==> src/rtl/reg_file_read_port.sv <==
// reg_file_read_port: register file with two combinational read ports, per-register
// pending-write counters and RAW stall generation. Optional macro: REG_FILE_BYPASS_EN.
`default_nettype none

module reg_file_read_port #(
  parameter int DATA_W   = 24,
  parameter int NUM_REGS = 8,
  parameter int ADDR_W   = 3,
  parameter int PEND_W   = 2
) (
  input  logic              clk,
  input  logic              rst,
  input  logic              wr_en,
  input  logic [ADDR_W-1:0] wr_addr,
  input  logic [DATA_W-1:0] wr_data,
  input  logic              issue_en,
  input  logic [ADDR_W-1:0] issue_dst,
  output logic              issue_ready,
  input  logic [ADDR_W-1:0] rd_addr_a,
  input  logic [ADDR_W-1:0] rd_addr_b,
  input  logic              rd_en_a,
  input  logic              rd_en_b,
  output logic [DATA_W-1:0] rd_data_a,
  output logic [DATA_W-1:0] rd_data_b,
  output logic              stall
);

  localparam logic [PEND_W-1:0] PEND_MAX = {PEND_W{1'b1}};

  logic [DATA_W-1:0]   regs [NUM_REGS];
  logic [PEND_W-1:0]   pend [NUM_REGS];
  logic [NUM_REGS-1:0] inc;
  logic [NUM_REGS-1:0] dec;
  logic                hit_a;
  logic                hit_b;
  logic                hz_a;
  logic                hz_b;

  assign issue_ready = rst | (pend[issue_dst] != PEND_MAX);

  always_comb begin
    inc = '0;
    dec = '0;
    for (int r = 0; r < NUM_REGS; r++) begin
      inc[r] = issue_en & issue_ready & (issue_dst == ADDR_W'(r));
      dec[r] = wr_en & (wr_addr == ADDR_W'(r)) & (pend[r] != '0);
    end
  end

  always_ff @(posedge clk or posedge rst) begin
    if (rst) begin
      for (int r = 0; r < NUM_REGS; r++) begin
        regs[r] <= '0;
        pend[r] <= '0;
      end
    end else begin
      for (int r = 0; r < NUM_REGS; r++) begin
        if (wr_en && (wr_addr == ADDR_W'(r)))
          regs[r] <= wr_data;
        // Simultaneous issue and retire cancel out; the counter stays put.
        if (inc[r] && !dec[r])
          pend[r] <= pend[r] + PEND_W'(1);
        else if (dec[r] && !inc[r])
          pend[r] <= pend[r] - PEND_W'(1);
      end
    end
  end

`ifdef REG_FILE_BYPASS_EN
  assign hit_a = wr_en & ~rst & (wr_addr == rd_addr_a);
  assign hit_b = wr_en & ~rst & (wr_addr == rd_addr_b);
  assign rd_data_a = rst ? '0 : (hit_a ? wr_data : regs[rd_addr_a]);
  assign rd_data_b = rst ? '0 : (hit_b ? wr_data : regs[rd_addr_b]);
`else
  // Without forwarding, a landing write-back does not retire the hazard this cycle.
  assign hit_a = 1'b0;
  assign hit_b = 1'b0;
  assign rd_data_a = rst ? '0 : regs[rd_addr_a];
  assign rd_data_b = rst ? '0 : regs[rd_addr_b];
`endif

  assign hz_a  = rd_en_a & (pend[rd_addr_a] > {{(PEND_W-1){1'b0}}, hit_a});
  assign hz_b  = rd_en_b & (pend[rd_addr_b] > {{(PEND_W-1){1'b0}}, hit_b});
  assign stall = ~rst & (hz_a | hz_b);

endmodule

`default_nettype wire

==> config.mk <==
export PLATFORM = ihp-sg13g2
export DESIGN_NAME = reg_file_read_port
export DESIGN_NICKNAME = d
export VERILOG_FILES = /design/src/rtl/reg_file_read_port.sv
export SDC_FILE = /design/constraint.sdc
export NUM_CORES = 1
export LEC_CHECK = 0
export ABC_AREA = 1
export BUFFER_PORTS_ARGS = -buffer_cell sg13g2_buf_2
export CAP_MARGIN = 20
export CELL_PAD_IN_SITES_DETAIL_PLACEMENT = 1
export CELL_PAD_IN_SITES_GLOBAL_PLACEMENT = 1
export CORE_ASPECT_RATIO = 1.1
export CORE_MARGIN = 20
export CORE_UTILIZATION = 51
export CTS_CLUSTER_DIAMETER = 30
export DETAILED_ROUTE_END_ITERATION = 10
export GPL_ROUTABILITY_DRIVEN = 0
export PLACE_DENSITY_LB_ADDON = 0.08
export SLEW_MARGIN = 20
export SYNTH_ARGS = -nofsm -noshare
export SYNTH_HDL_FRONTEND = slang
export SYNTH_SLANG_ARGS = --single-unit
==> constraint.sdc <==
create_clock -name clk -period 3.7 [get_ports clk]
set_clock_uncertainty 0.2 [all_clocks]
set_input_delay 0.74 -clock clk [delete_from_list [all_inputs] [get_ports clk]]
set_output_delay 0.74 -clock clk [all_outputs]
set_load 0.02 [all_outputs]
==> ihp-sg13g2_excerpts/config.mk <==
# Some lines of ihp-sg13g2/config.mk
# The design's config.mk overrides what is set with ?=.
export DONT_USE_CELLS += \
sg13g2_lgcp_1 \
sg13g2_sighold \
sg13g2_slgcp_1 \
sg13g2_dfrbp_2
export IO_PLACER_V ?= Metal2
export IO_PLACER_H ?= Metal3
export MIN_ROUTING_LAYER    ?= Metal2
export MAX_ROUTING_LAYER    ?= Metal5
==> ihp-sg13g2_excerpts/tech.lef <==
# Some lines of ihp-sg13g2/lef/sg13g2_tech.lef
LAYER Metal1
  TYPE ROUTING ;
  DIRECTION HORIZONTAL ;
  PITCH 0.42 ;
  WIDTH 0.16 ;
END Metal1
LAYER Metal2
  TYPE ROUTING ;
  DIRECTION VERTICAL ;
  PITCH 0.48 ;
  WIDTH 0.20 ;
END Metal2
LAYER Metal3
  TYPE ROUTING ;
  DIRECTION HORIZONTAL ;
  PITCH 0.42 ;
  WIDTH 0.20 ;
END Metal3
LAYER Metal4
  TYPE ROUTING ;
  DIRECTION VERTICAL ;
  PITCH 0.48 ;
  WIDTH 0.20 ;
END Metal4
LAYER Metal5
  TYPE ROUTING ;
  DIRECTION HORIZONTAL ;
  PITCH 0.42 ;
  WIDTH 0.20 ;
END Metal5
# Some lines of ihp-sg13g2/lef/sg13g2_stdcell.lef
SITE CoreSite
  CLASS CORE ;
  SIZE 0.48 BY 3.78 ;
END CoreSite
==> ihp-sg13g2_excerpts/setRC.tcl <==
# Some lines of ihp-sg13g2/setRC.tcl
# Resistance in kohm and capacitance in pF, per um of wire. Final timing uses extracted values instead.
set_layer_rc -layer Metal2 -resistance 2.53519E-03 -capacitance 1.69121E-04
set_layer_rc -layer Metal3 -resistance 1.54329E-03 -capacitance 1.82832E-04
set_layer_rc -layer Metal4 -resistance 6.31424E-04 -capacitance 1.66454E-04
set_layer_rc -layer Metal5 -resistance 6.84051E-04 -capacitance 8.57431E-05
set_wire_rc -signal -resistance 2.07259E-03 -capacitance 1.73072E-04
set_wire_rc -clock -resistance 2.48603E-03 -capacitance 1.44812E-04
==> ihp-sg13g2_excerpts/cells.lib <==
/* Excerpt of the cell library that the flow read, with its values unchanged. It holds, for a
   selection of cell families, the type with the most total area after synthesis of the first run.
   It also covers part of the worst setup path after layout of the first run. Some of that path's
   arcs have their delay table, with only the index points near the path's slews and loads. Of an
   arc's conditions, only those that set its delay on the path are kept. The other tables are
   samples, cut to their first index points. Other cells, attributes and tables are omitted. */
/* ihp-sg13g2/lib/sg13g2_stdcell_typ_1p20V_25C.lib */
library (sg13g2_stdcell_typ_1p20V_25C) {
  delay_model : table_lookup;
  capacitive_load_unit (1,pf);
  leakage_power_unit : "1pW";
  time_unit : "1ns";
  voltage_unit : "1V";
  nom_temperature : 25;
  nom_voltage : 1.2;
  operating_conditions (sg13g2_stdcell_typ_1p20V_25C) {
    process : 1;
    temperature : 25;
    voltage : 1.2;
  }
  lu_table_template (TIMING_DELAY_7x7ds1) {
    variable_1 : input_net_transition;
    variable_2 : total_output_net_capacitance;
  }
  power_lut_template (passive_POWER_7x1ds1) {
    variable_1 : input_transition_time;
  }
  cell (sg13g2_a21oi_1) {
    area : 9.072;
    pin (Y) {
      direction : "output";
      function : "!((A1*A2)+B1)";
      timing () {
        related_pin : "A1";
        timing_sense : negative_unate;
        timing_type : combinational;
        cell_fall (TIMING_DELAY_7x7ds1) {
          index_1 ("0.0966, 0.174");
          index_2 ("0.001, 0.0234");
          values ( \
            "0.0686326, 0.176287", \
            "0.0868663, 0.213236" \
          );
        }
      }
    }
    pin (A1) {
      direction : "input";
      capacitance : 0.00301392;
      rise_capacitance : 0.00298592;
      fall_capacitance : 0.00304192;
    }
    pin (A2) {
      direction : "input";
      capacitance : 0.00304949;
      rise_capacitance : 0.00309582;
      fall_capacitance : 0.00300316;
    }
    pin (B1) {
      direction : "input";
      capacitance : 0.00287829;
      rise_capacitance : 0.0029488;
      fall_capacitance : 0.00280779;
    }
  }
  cell (sg13g2_a221oi_1) {
    area : 14.5152;
    pin (Y) {
      direction : "output";
      function : "!((A1*A2)+(B1*B2)+C1)";
      timing () {
        related_pin : "A2";
        timing_sense : negative_unate;
        timing_type : combinational;
        when : "(A1 * B1 * !B2 * !C1)";
        cell_rise (TIMING_DELAY_7x7ds1) {
          index_1 ("0.0966, 0.174");
          index_2 ("0.001, 0.0234");
          values ( \
            "0.148888, 0.349803", \
            "0.16945, 0.373222" \
          );
        }
      }
    }
    pin (A1) {
      direction : "input";
      capacitance : 0.00296655;
      rise_capacitance : 0.00294125;
      fall_capacitance : 0.00299185;
    }
    pin (A2) {
      direction : "input";
      capacitance : 0.00300247;
      rise_capacitance : 0.00305076;
      fall_capacitance : 0.00295419;
    }
    pin (B1) {
      direction : "input";
      capacitance : 0.00292453;
      rise_capacitance : 0.00291621;
      fall_capacitance : 0.00293285;
    }
    pin (B2) {
      direction : "input";
      capacitance : 0.00302059;
      rise_capacitance : 0.00308525;
      fall_capacitance : 0.00295594;
    }
    pin (C1) {
      direction : "input";
      capacitance : 0.0028559;
      rise_capacitance : 0.00293337;
      fall_capacitance : 0.00277843;
    }
  }
  cell (sg13g2_buf_2) {
    area : 9.072;
    pin (X) {
      direction : "output";
      function : "A";
      timing () {
        related_pin : "A";
        timing_sense : positive_unate;
        timing_type : combinational;
        cell_rise (TIMING_DELAY_7x7ds1) {
          index_1 ("0.0186, 0.0966, 0.174, 0.3294");
          index_2 ("0.001, 0.0468, 0.078, 0.1296");
          values ( \
            "0.0560683, 0.126202, 0.169967, 0.241918", \
            "0.0935084, 0.164723, 0.20844, 0.280341", \
            "0.117733, 0.190429, 0.234213, 0.306203", \
            "0.152792, 0.229717, 0.272788, 0.344359" \
          );
        }
      }
    }
    pin (A) {
      direction : "input";
      capacitance : 0.00261926;
      rise_capacitance : 0.002663;
      fall_capacitance : 0.00257552;
    }
  }
  cell (sg13g2_dfrbpq_1) {
    area : 48.9888;
    cell_leakage_power : 510.516;
    pin (Q) {
      direction : "output";
      function : "IQ";
    }
    pin (CLK) {
      direction : "input";
      capacitance : 0.00276968;
      rise_capacitance : 0.00296935;
      fall_capacitance : 0.00253673;
      internal_power () {
        rise_power (passive_POWER_7x1ds1) {
          index_1 ("0.0186, 0.0966");
          values ( \
            "0.0110468, 0.0106605" \
          );
        }
      }
    }
    pin (D) {
      direction : "input";
      capacitance : 0.00141962;
      rise_capacitance : 0.00140953;
      fall_capacitance : 0.00142972;
    }
    pin (RESET_B) {
      direction : "input";
      capacitance : 0.00508666;
      rise_capacitance : 0.00509659;
      fall_capacitance : 0.00507838;
    }
    ff (IQ,IQN) {
      clear : "RESET_B'";
      clocked_on : "CLK";
      next_state : "D";
    }
  }
  cell (sg13g2_nand2_1) {
    area : 7.2576;
    cell_leakage_power : 81.2456;
    pin (Y) {
      direction : "output";
      function : "!(A*B)";
      timing () {
        related_pin : "A";
        timing_sense : negative_unate;
        timing_type : combinational;
        cell_fall (TIMING_DELAY_7x7ds1) {
          index_1 ("0.0966, 0.174");
          index_2 ("0.001, 0.0234");
          values ( \
            "0.0529312, 0.165599", \
            "0.0657727, 0.201198" \
          );
        }
      }
    }
    pin (A) {
      direction : "input";
      capacitance : 0.00288593;
      rise_capacitance : 0.00292764;
      fall_capacitance : 0.00284422;
    }
    pin (B) {
      direction : "input";
      capacitance : 0.00297812;
      rise_capacitance : 0.00309603;
      fall_capacitance : 0.0028602;
    }
  }
  cell (sg13g2_o21ai_1) {
    area : 9.072;
    cell_leakage_power : 126.64;
    pin (Y) {
      direction : "output";
      function : "!((A1+A2)*B1)";
      timing () {
        related_pin : "B1";
        timing_sense : negative_unate;
        timing_type : combinational;
        when : "(!A1 * A2)";
        cell_rise (TIMING_DELAY_7x7ds1) {
          index_1 ("0.0186, 0.0966, 0.174");
          index_2 ("0.001, 0.0234, 0.039");
          values ( \
            "0.0262113, 0.103863, 0.156151", \
            "0.049992, 0.147256, 0.200681", \
            "0.0625123, 0.18345, 0.241251" \
          );
        }
      }
    }
    pin (A1) {
      direction : "input";
      capacitance : 0.00337155;
      rise_capacitance : 0.00346418;
      fall_capacitance : 0.00327892;
    }
    pin (A2) {
      direction : "input";
      capacitance : 0.0033406;
      rise_capacitance : 0.00352754;
      fall_capacitance : 0.00315366;
    }
    pin (B1) {
      direction : "input";
      capacitance : 0.00320963;
      rise_capacitance : 0.00329962;
      fall_capacitance : 0.00311964;
    }
  }
}
# The excerpt's cells in the synthesized netlist of the first run
[synth_cells_by_type]
columns = ["lib_cell", "count", "total_area_um2"]
rows = [
  ["dfrbpq_1", 208, 10189.7],
  ["o21ai_1", 323, 2930.3],
  ["nand2_1", 338, 2453.1],
  ["a21oi_1", 181, 1642.0],
  ["a221oi_1", 48, 696.7],
  ["types not in the excerpt (22)", 476, 3781.1],
  ["total", 1574, 21692.9],
]

# Slew, load and delay along the final worst setup path of the first run
# Loads are pin plus wire capacitance. Wire resistance can move a delay away from a plain table lookup.
[layout_path_start]
kind = "input to output"
port_arrival_ns = 0.7400
[layout_arcs]
columns = ["lib_cell", "pins", "edge_in_out", "input_wire_delay_ns", "input_slew_ns", "fanout", "load_cap_pF", "arc_delay_ns"]
rows = [
  ["buf_2", "A to X", "rise to rise", 0.0000, 0.0001, 8, 0.0584, 0.1323],
  ["buf_1", "A to X", "rise to rise", 0.0022, 0.1253, 6, 0.0287, 0.1718],
  ["buf_1", "A to X", "rise to rise", 0.0003, 0.1232, 6, 0.0264, 0.1646],
  ["buf_1", "A to X", "rise to rise", 0.0005, 0.1139, 8, 0.0407, 0.2020],
  ["nand2_1", "A to Y", "rise to fall", 0.0005, 0.1708, 1, 0.0058, 0.0938],
  ["o21ai_1", "B1 to Y", "fall to rise", 0.0001, 0.0684, 1, 0.0116, 0.0839],
  ["a21oi_1", "A1 to Y", "rise to fall", 0.0002, 0.1498, 1, 0.0118, 0.1393],
  ["a221oi_1", "A2 to Y", "fall to rise", 0.0003, 0.1037, 1, 0.0174, 0.2979],
  ["buf_2", "A to X", "rise to rise", 0.0004, 0.2771, 1, 0.0230, 0.1770],
]
[layout_path_end]
arrival_time_ns = 2.2075
required_ns = 2.7600
slack_ns = 0.5525

==> results of run 1 <==
[per-layer routing]
layer | global-route usage, % | wire (um)
Metal5 | 0 | 3
Metal4 | 0.379 | 2410
Metal3 | 18.4 | 23900
Metal2 | 33.4 | 31800
[state kept, by name (all words and copies together), names as in the netlist]
| signal | cells |
|---|---|
| pend | 16 |
| regs | 192 |
[cell usage after synthesis]
library cell,instances
buf_1,122
nand2_2,12
nor2_2,6
nor2_1,50
and2_1,2
buf_16,2
nand4_1,1
inv_4,1
o21ai_1,323
a22oi_1,50
inv_8,2
nand2_1,338
nand2b_1,1
nor2b_2,2
inv_1,165
a21oi_2,3
nand3_1,20
xor2_1,7
xnor2_1,13
a221oi_1,48
a21oi_1,181
buf_8,1
nor3_1,3
nor2b_1,9
or2_1,1
dfrbpq_1,208
nand3b_1,3
[final timing paths]
path	from	endpoint	slack, ns	cells past startpoint
setup / recovery	rd_addr_a[2]	rd_data_a[19]	0.55	9
hold / removal	regs[101]	regs[101]	0.09	2
setup reg to reg	pend[13]	pend[7]	2.03	12
hold reg to reg	regs[101]	regs[101]	0.09	2
max in group asynchronous	rst	regs[72]	1.32	8
min in group asynchronous	rst	regs[68]	0.90	4
[report_power, final]
| part | internal (mW) | switching (mW) | total (mW) |
|---|---|---|---|
| Sequential | 3.65 | 0.238 | 3.89 |
| Clock | 3.30 | 1.14 | 4.44 |
| Combinational | 0.390 | 0.708 | 1.10 |
| Total | 7.34 | 2.09 | 9.43 |
[final cells by class]
| class | count | share of cell area (%) |
|---|---|---|
| flip-flops and latches | 208 | 37.7 |
| multi-input cells | 1073 | 35.3 |
| clock buffers | 87 | 14.0 |
| repair buffers | 301 | 8.70 |
| inverters | 168 | 3.49 |
| clock inverters | 33 | 0.778 |
[cell families after synthesis]
kind of cell	Yosys count	share of synthesized area (%)
AOI/OAI and AO/OA	605	27.0
and+or+nand+nor	448	15.7
buffers and inverters	293	8.97
DFF	208	47.0
xor gates and xnor gates	20	1.34
[through the flow]
step	hold slack, ns	instance area, um^2	util [%]
2_1_floorplan	0.0679	21700	-
3_3_place_gp	0.0767	23100	55.5
3_5_place_dp	0.0807	23100	55.5
4_1_cts	0.0878	27100	65.1
5_1_grt	0.0996	27100	65.1
6_report	0.0867	27100	65.1
[critical path, stage by stage]
cell and delay (ns):
buf_2 0.13, buf_1 0.17, buf_1 0.16, buf_1 0.20, nand2_1 0.09, o21ai_1 0.08, a21oi_1 0.14, a221oi_1 0.30
buf_2 0.18
==> impl_metrics.json, run 1 <==
{
  "status": "finished with violations",
  "violations": "max-fanout violations",
  "rows": 56,
  "antenna_cells": 0,
  "worst_setup_path_end_kind": "primary output",
  "dr.pass1.iters": 4,
  "clk_pin_slew_worst_paths_ns": 0.02,
  "p_per_area_nw_per_um2": 348,
  "grt_usage_pct": 12.7,
  "cts_resized": 0,
  "hold_viol_final": 0,
  "wl_per_cell_um": 31.1,
  "drv_cap": 0,
  "nNetsFinal": 1875,
  "drcViolationCount": 0,
  "clock-sinks": 208,
  "synth_area_leaders": "dfrbpq_1, o21ai_1, nand2_1",
  "criticalPathCategory": "input port to primary output",
  "port_buffers": 91,
  "die_h_um": 256,
  "worstPathRequired_ns": 2.76,
  "grt-ovfl-total": 0,
  "rsz0062_at_grt": "no",
  "drt-initial-drc-count": 827,
  "ys_types": 27,
  "io_pins": 92,
  "n_fill_cell": 2782,
  "period_needed_ns": 3.15,
  "seq_area_um2": 10200,
  "cts_tree": "built",
  "drv_slew": 0,
  "max_freq_mhz": 318,
  "grt_start_max_net_pins": 17,
  "setup_ws_ns": 0.552,
  "drv_fanout": 1,
  "timing.critical_path.from_type": "input port",
  "syn_nets": 1616,
  "synth-seq-cells": 208,
  "period_share_pct": 85.1,
  "start_util_pct": 52.2,
  "arrival_ns": 2.21,
  "hold_buffers": 0,
  "worst_slew_pin_slew_ns": 0.359,
  "finalSetupViolCount": 0,
  "power_mw": 9.43,
  "syn_inst": 1574,
  "fp.dieW_um": 237,
  "synth_top_area_cell": "dfrbpq_1",
  "cts_buffers": 81,
  "antenna_left": 0,
  "leakage_nw": 906,
  "place_inst": 1750,
  "fin_tns_setup_ns": 0,
  "synth_area_per_cell_um2": 13.8,
  "dp_slack_ns": 0.706,
  "h-tree-depth": 4,
  "yosysWarnings": 1,
  "final_cell_mix": "nand2_1, o21ai_1, dfrbpq_1, buf_1",
  "via_per_inst": 6.68,
  "tap_cells": 0,
  "ir_worst_vdd_v": 0.00811,
  "ys_seq_area_share_pct": 47.0,
  "grt_pass1_vias": 12578,
  "hold_class": "flop to flop",
  "clkLatencyLatePin_ns": 0.39,
  "post-cts-setup-buffers": 0,
  "relSlewSlack_pct": 85.7,
  "drive_above_1_share_pct": 12.0,
  "dp_hpwl_um": 40700,
  "grt_pass1_wl_um": 90400,
  "cp_max_fo": 8,
  "antenna_found_initial": 0,
  "die_area_um2": 60700,
  "fin_cells": 1870,
  "multi_input_area_um2": 9560,
  "area_delta_synth_final_pct": 24.7,
  "placeableCoreArea_um2": 41600,
  "wirelength_um": 58100,
  "synth_area_um2": 21700,
  "synth_top_cell_area_share_pct": 47.0,
  "clockBufferDepth": 3,
  "mostFrequentLayoutCell": "nand2_1",
  "vias": 12500,
  "root_buffer": "buf_8"
}
No activity file was read; power rests on OpenSTA's default activity.
==> run 2: changes to the inputs <==
MAX_ROUTING_LAYER = Metal4   (was default)
SKIP_LAST_GASP = 1   (was default)
==> run 2 against run 1 <==
The flow still finishes with violations (max-fanout violations); die area stayed put; clock power barely moved; sequential cell count is the same; critical path type unchanged; worst hold slack hardly changed; core utilization did not move; combinational power about the same; register-to-register slack about the same; cell count unchanged; largest power group unchanged; highest routed layer is now Metal4; first-iteration DRC count fell by 9.1%.
==> impl_metrics.json, run 2 (synthesis results as in run 1) <==
{
  "antenna_cells": 0,
  "n_fill_cell": 2782,
  "rows": 56,
  "mostFrequentLayoutCell": "nand2_1",
  "regMostFlops": "regs",
  "tap_cells": 0,
  "clkLatencyLatePin_ns": 0.39,
  "cp_max_fo": 8,
  "dp_slack_ns": 0.706,
  "via_per_inst": 6.65,
  "setup_ws_ns": 0.553,
  "worstPathRequired_ns": 2.76,
  "cp_cell_sequence": "buf_2, buf_1, buf_1, buf_1, nand2_1, o21ai_1, a21oi_1, a221oi_1, buf_2",
  "die_h_um": 256,
  "drv_fanout": 1,
  "nNetsFinal": 1875,
  "placeableCoreArea_um2": 41600,
  "die_area_um2": 60700,
  "cts_resized": 0,
  "final_cell_mix": "nand2_1, o21ai_1, dfrbpq_1, buf_1",
  "p_per_area_nw_per_um2": 349,
  "vias": 12442,
  "drv_slew": 0,
  "finalSetupViolCount": 0,
  "wl_metal3_um": 23800,
  "period_share_pct": 85.0,
  "grt_pass1_vias": 12619,
  "hold_viol_final": 0,
  "worst_setup_path_end_kind": "primary output",
  "cts_buffers": 81,
  "clock-sinks": 208,
  "seq_area_um2": 10200,
  "root_buffer": "buf_8",
  "wl_metal4_um": 2620,
  "cp_common_cell": "buf_1",
  "worst_slew_pin_slew_ns": 0.374,
  "timing.critical_path.from_type": "input port",
  "top_regs": "regs (192), pend (16)",
  "clockBufferDepth": 3,
  "wl_per_cell_um": 31.1,
  "period_needed_ns": 3.15,
  "relSlewSlack_pct": 85.1,
  "drv_cap": 0,
  "hold_class": "flop to flop",
  "metal2Wirelength_um": 31800,
  "clk_pin_slew_worst_paths_ns": 0.02,
  "drcViolationCount": 0,
  "arrival_ns": 2.21,
  "fin_tns_setup_ns": 0,
  "criticalPathCategory": "input port to primary output",
  "crit_slowest_cell": "a221oi_1",
  "rsz0062_at_grt": "no",
  "area_delta_synth_final_pct": 24.7,
  "grt_pass1_wl_um": 90900,
  "antenna_left": 0,
  "wirelength_um": 58200,
  "drt-initial-drc-count": 752,
  "leakage_nw": 906,
  "dp_hpwl_um": 40700,
  "multi_input_area_um2": 9560,
  "drive_above_1_share_pct": 12.0,
  "ir_worst_vdd_v": 0.00811,
  "largest_reg_flops": 192,
  "port_buffers": 91,
  "cts_tree": "built",
  "grt-ovfl-total": 0,
  "start_util_pct": 52.2,
  "hold_buffers": 0,
  "dr.pass1.iters": 5,
  "io_pins": 92,
  "violations": "max-fanout violations",
  "critPathMaxStageDelay_ns": 0.31,
  "grt_usage_pct": 17.5,
  "post-cts-setup-buffers": 0,
  "fp.dieW_um": 237,
  "status": "finished with violations",
  "antenna_found_initial": 0,
  "h-tree-depth": 4,
  "grt_start_max_net_pins": 17,
  "max_freq_mhz": 318
}
run 2: report_power, final:
group	internal, mW	switching, mW
Combinational	0.390	0.706
Clock	3.30	1.15
Sequential	3.65	0.239
run 2: through the flow:
stage	total power, mW	util (%)	hold WS, ns	std cells	instance area (um^2)
global route	9.71	65.1	0.0997	1870	27100
finish	9.43	65.1	0.0866	1870	27100
CTS	9.42	65.1	0.0878	1870	27100
global placement	4.87	55.5	0.0767	1750	23100
floorplan	4.57	-	0.0679	1574	21700
detailed placement	4.94	55.5	0.0807	1750	23100
run 2: path summary, 6_finish.rpt:
path | startpoint | end | slack [ns] | cells after the start
worst max-delay path | rd_addr_a[2] | rd_data_a[19] | 0.55 | 9
worst max register to register | pend[13] | pend[7] | 2.04 | 12
min in group asynchronous | rst | regs[68] | 0.91 | 4
max in group asynchronous | rst | regs[72] | 1.32 | 8
worst min register to register | regs[101] | regs[101] | 0.09 | 2
worst min-delay path | regs[101] | regs[101] | 0.09 | 2
run 2: cell type report:
type / count / area share [%]
Sequential cell: 208 / 37.7
Multi-Input combinational cell: 1073 / 35.3
Clock buffer: 87 / 14.0
Timing Repair Buffer: 301 / 8.70
Inverter: 168 / 3.49
Clock inverter: 33 / 0.778
run 2: per-layer routing:
| layer | GRT usage (%) | part of all wire (%) | vias up |
|---|---|---|---|
| Metal5 | - | 0 | - |
| Metal4 | 0.472 | 4.5 | 0 |
| Metal3 | 18.4 | 41 | 395 |
| Metal2 | 33.4 | 55 | 5990 |
| Metal1 | - | - | 6057 |
run 2: critical path: cells and delay by family:
family,cells,cell delay [ns]
AOI/OAI and AO/OA,3,0.53
buffers and inverters,5,0.85
and+or+nand+nor,1,0.09
==> run 3: changes to the inputs <==
ABC_AREA = default   (was 1)
ABC_CLOCK_PERIOD_IN_PS = 3700   (was default)
CORE_UTILIZATION = 56   (was 51)
==> run 3 against run 2 <==
The run now ends clean; maximum frequency grew 8.5%; cell count shrank 39%; count of clock-buffer cells in the layout down 1; critical path depth shrank 2; worst setup slack gained 0.25 ns; critical path type unchanged; largest power group is now registers; highest routed layer unchanged.
==> impl_metrics.json, run 3 <==
{
  "status": "finished clean",
  "p_switching_mw": 1.70,
  "antenna_cells": 0,
  "via_per_inst": 7.29,
  "top_regs": "regs (192), pend (16)",
  "cp_max_fo": 8,
  "hold_buffers": 0,
  "cts_resized": 0,
  "port_buffers": 91,
  "whs_ns": 0.130,
  "worst_slew_pin_slew_ns": 0.770,
  "largest_reg_flops": 192,
  "drcViolationCount": 0,
  "rsz0062_at_grt": "no",
  "drv_slew": 0,
  "synth-seq-cells": 208,
  "grt_usage_pct": 15.3,
  "placeableCoreArea_um2": 37500,
  "ys_types": 31,
  "area_delta_synth_final_pct": 18.0,
  "synth_area_per_cell_um2": 23.1,
  "regMostFlops": "regs",
  "synth-main-ff-cell": "dfrbpq_1",
  "vias": 8352,
  "dp_hpwl_um": 33800,
  "synth_area_leaders": "dfrbpq_1, mux4_1, mux2_1",
  "synth_top_cell_area_share_pct": 46.9,
  "period_share_pct": 78.4,
  "hold_viol_final": 0,
  "cts_buffers": 63,
  "grt_pass1_vias": 8946,
  "synth_top_area_cell": "dfrbpq_1",
  "yosysMostFrequentCell": "dfrbpq_1",
  "fin_tns_setup_ns": 0,
  "timing.critical_path.from_type": "input port",
  "syn_nets": 981,
  "period_needed_ns": 2.90,
  "reg2reg_slack_ns": 2.66,
  "nNetsFinal": 1150,
  "cts_tree": "built",
  "clock-sinks": 208,
  "ys_seq_area_share_pct": 46.9,
  "worstPathRequired_ns": 2.76,
  "power_frac_seq_pct": 44.6,
  "ir_worst_vdd_v": 0.00558,
  "swShare_pct": 19.4,
  "power_frac_clock_pct": 43.7,
  "drv_fanout": 0,
  "p_per_area_nw_per_um2": 342,
  "wirelength_um": 47400,
  "antenna_left": 0,
  "h-tree-depth": 3,
  "dr.pass1.iters": 5,
  "drive_above_1_share_pct": 19.5,
  "worst_setup_path_end_kind": "primary output",
  "drt-initial-drc-count": 453,
  "die_area_um2": 56100,
  "post-cts-setup-buffers": 0,
  "final_cell_mix": "dfrbpq_1, mux2_1, buf_1, buf_2, mux4_1",
  "root_buffer": "buf_8",
  "drv_cap": 0,
  "antenna_found_initial": 0,
  "holdPathStages": 1,
  "clk_pin_slew_worst_paths_ns": 0.02,
  "mostFrequentLayoutCell": "dfrbpq_1",
  "clkLatencyLatePin_ns": 0.33,
  "synth_area_um2": 21700,
  "grt_pass1_wl_um": 72000,
  "syn_inst": 939,
  "arrival_ns": 1.96,
  "fp.dieW_um": 228,
  "grt_start_max_net_pins": 9,
  "hold_class": "flop to flop",
  "start_util_pct": 57.9,
  "grt-ovfl-total": 0,
  "reg2reg_depth": 5,
  "leakage_nw": 873,
  "max_freq_mhz": 345,
  "combPwrFrac_pct": 11.6,
  "io_pins": 92,
  "n_fill_cell": 1929,
  "criticalPathCategory": "input port to primary output",
  "rows": 53,
  "clockBufferDepth": 3,
  "synth_common_cells": "dfrbpq_1, mux2_1, mux4_1",
  "p_int_mw": 7.06,
  "wl_per_cell_um": 41.4,
  "die_h_um": 246,
  "yosysWarnings": 1,
  "finalSetupViolCount": 0,
  "tap_cells": 0,
  "relSlewSlack_pct": 69.3
}
## run 3: cell count changes after synthesis, sizes merged, moves of 39 or more
cell / before / now
mux4: 0 / 99
a221oi: 48 / 2
a21oi: 184 / 71
nand2: 350 / 74
mux2: 0 / 198
a22oi: 50 / 4
nand2b: 1 / 55
inv: 168 / 5
o21ai: 323 / 20
nor2: 56 / 17
## run 3: critical path, cell delays in order
cell and delay (ns):
buf_2 0.15, buf_2 0.23, buf_2 0.23, mux4_1 0.20, nand2_1 0.08, a21oi_1 0.17
buf_2 0.16
## run 3: power by group through the flow
stage          combinational, mW  sequential (mW)  clock, mW
2_1_floorplan              0.818             3.80          0
3_5_place_dp                1.00             3.92          0
6_report                    1.02             3.91       3.83
3_3_place_gp               0.965             3.88          0
4_1_cts                     1.02             3.91       3.84
5_1_grt                     1.10             3.96       3.94
## run 3: cells by family (layout without fill, tap and decap cells)
kind of cell | count (synthesis) | in the layout | synth area share [%]
buffers and inverters | 118 | 325 | 6.05
flip-flops | 208 | 208 | 46.9
AND/OR/NAND/NOR | 213 | 213 | 8.55
AO/OA/AOI/OAI | 103 | 103 | 4.49
multiplexers | 297 | 297 | 34.0
## run 3: final timing paths
check	start	to
setup / recovery	rd_addr_a[2]	rd_data_a[4]
setup reg to reg	pend[11]	pend[10]
hold reg to reg	regs[81]	regs[81]
min in group asynchronous	rst	pend[14]
max in group asynchronous	rst	regs[61]
hold / removal	regs[81]	regs[81]
## run 3: layout make-up
type                            count  area (um^2)  share of cell area, %
Multi-Input combinational cell    613        10200                   39.8
Sequential cell                   208        10200                   39.8
Clock buffer                       86         3290                   12.9
Timing Repair Buffer              217         1760                   6.89
Clock inverter                     17          123                  0.482
Inverter                            5         32.7                  0.128
## run 3: per-layer routing
layer | part of all wire [%] | routed length (um) | track usage (%)
Metal5 | 0 | 0 | -
Metal2 | 58 | 27500 | 30.0
Metal3 | 40 | 18800 | 15.6
Metal4 | 2.3 | 1100 | 0.255
## run 3: metrics by stage
stage | instances | util (%) | power [mW] | worst slack (ns) | cell area (um^2)
floorplan | 939 | - | 4.62 | 0.768 | 21700
global placement | 1043 | 59.2 | 4.84 | 0.856 | 22200
detailed placement | 1043 | 59.2 | 4.92 | 0.821 | 22200
CTS | 1146 | 68.3 | 8.77 | 0.800 | 25600
global route | 1146 | 68.3 | 8.99 | 0.727 | 25600
finish | 1146 | 68.3 | 8.77 | 0.800 | 25600
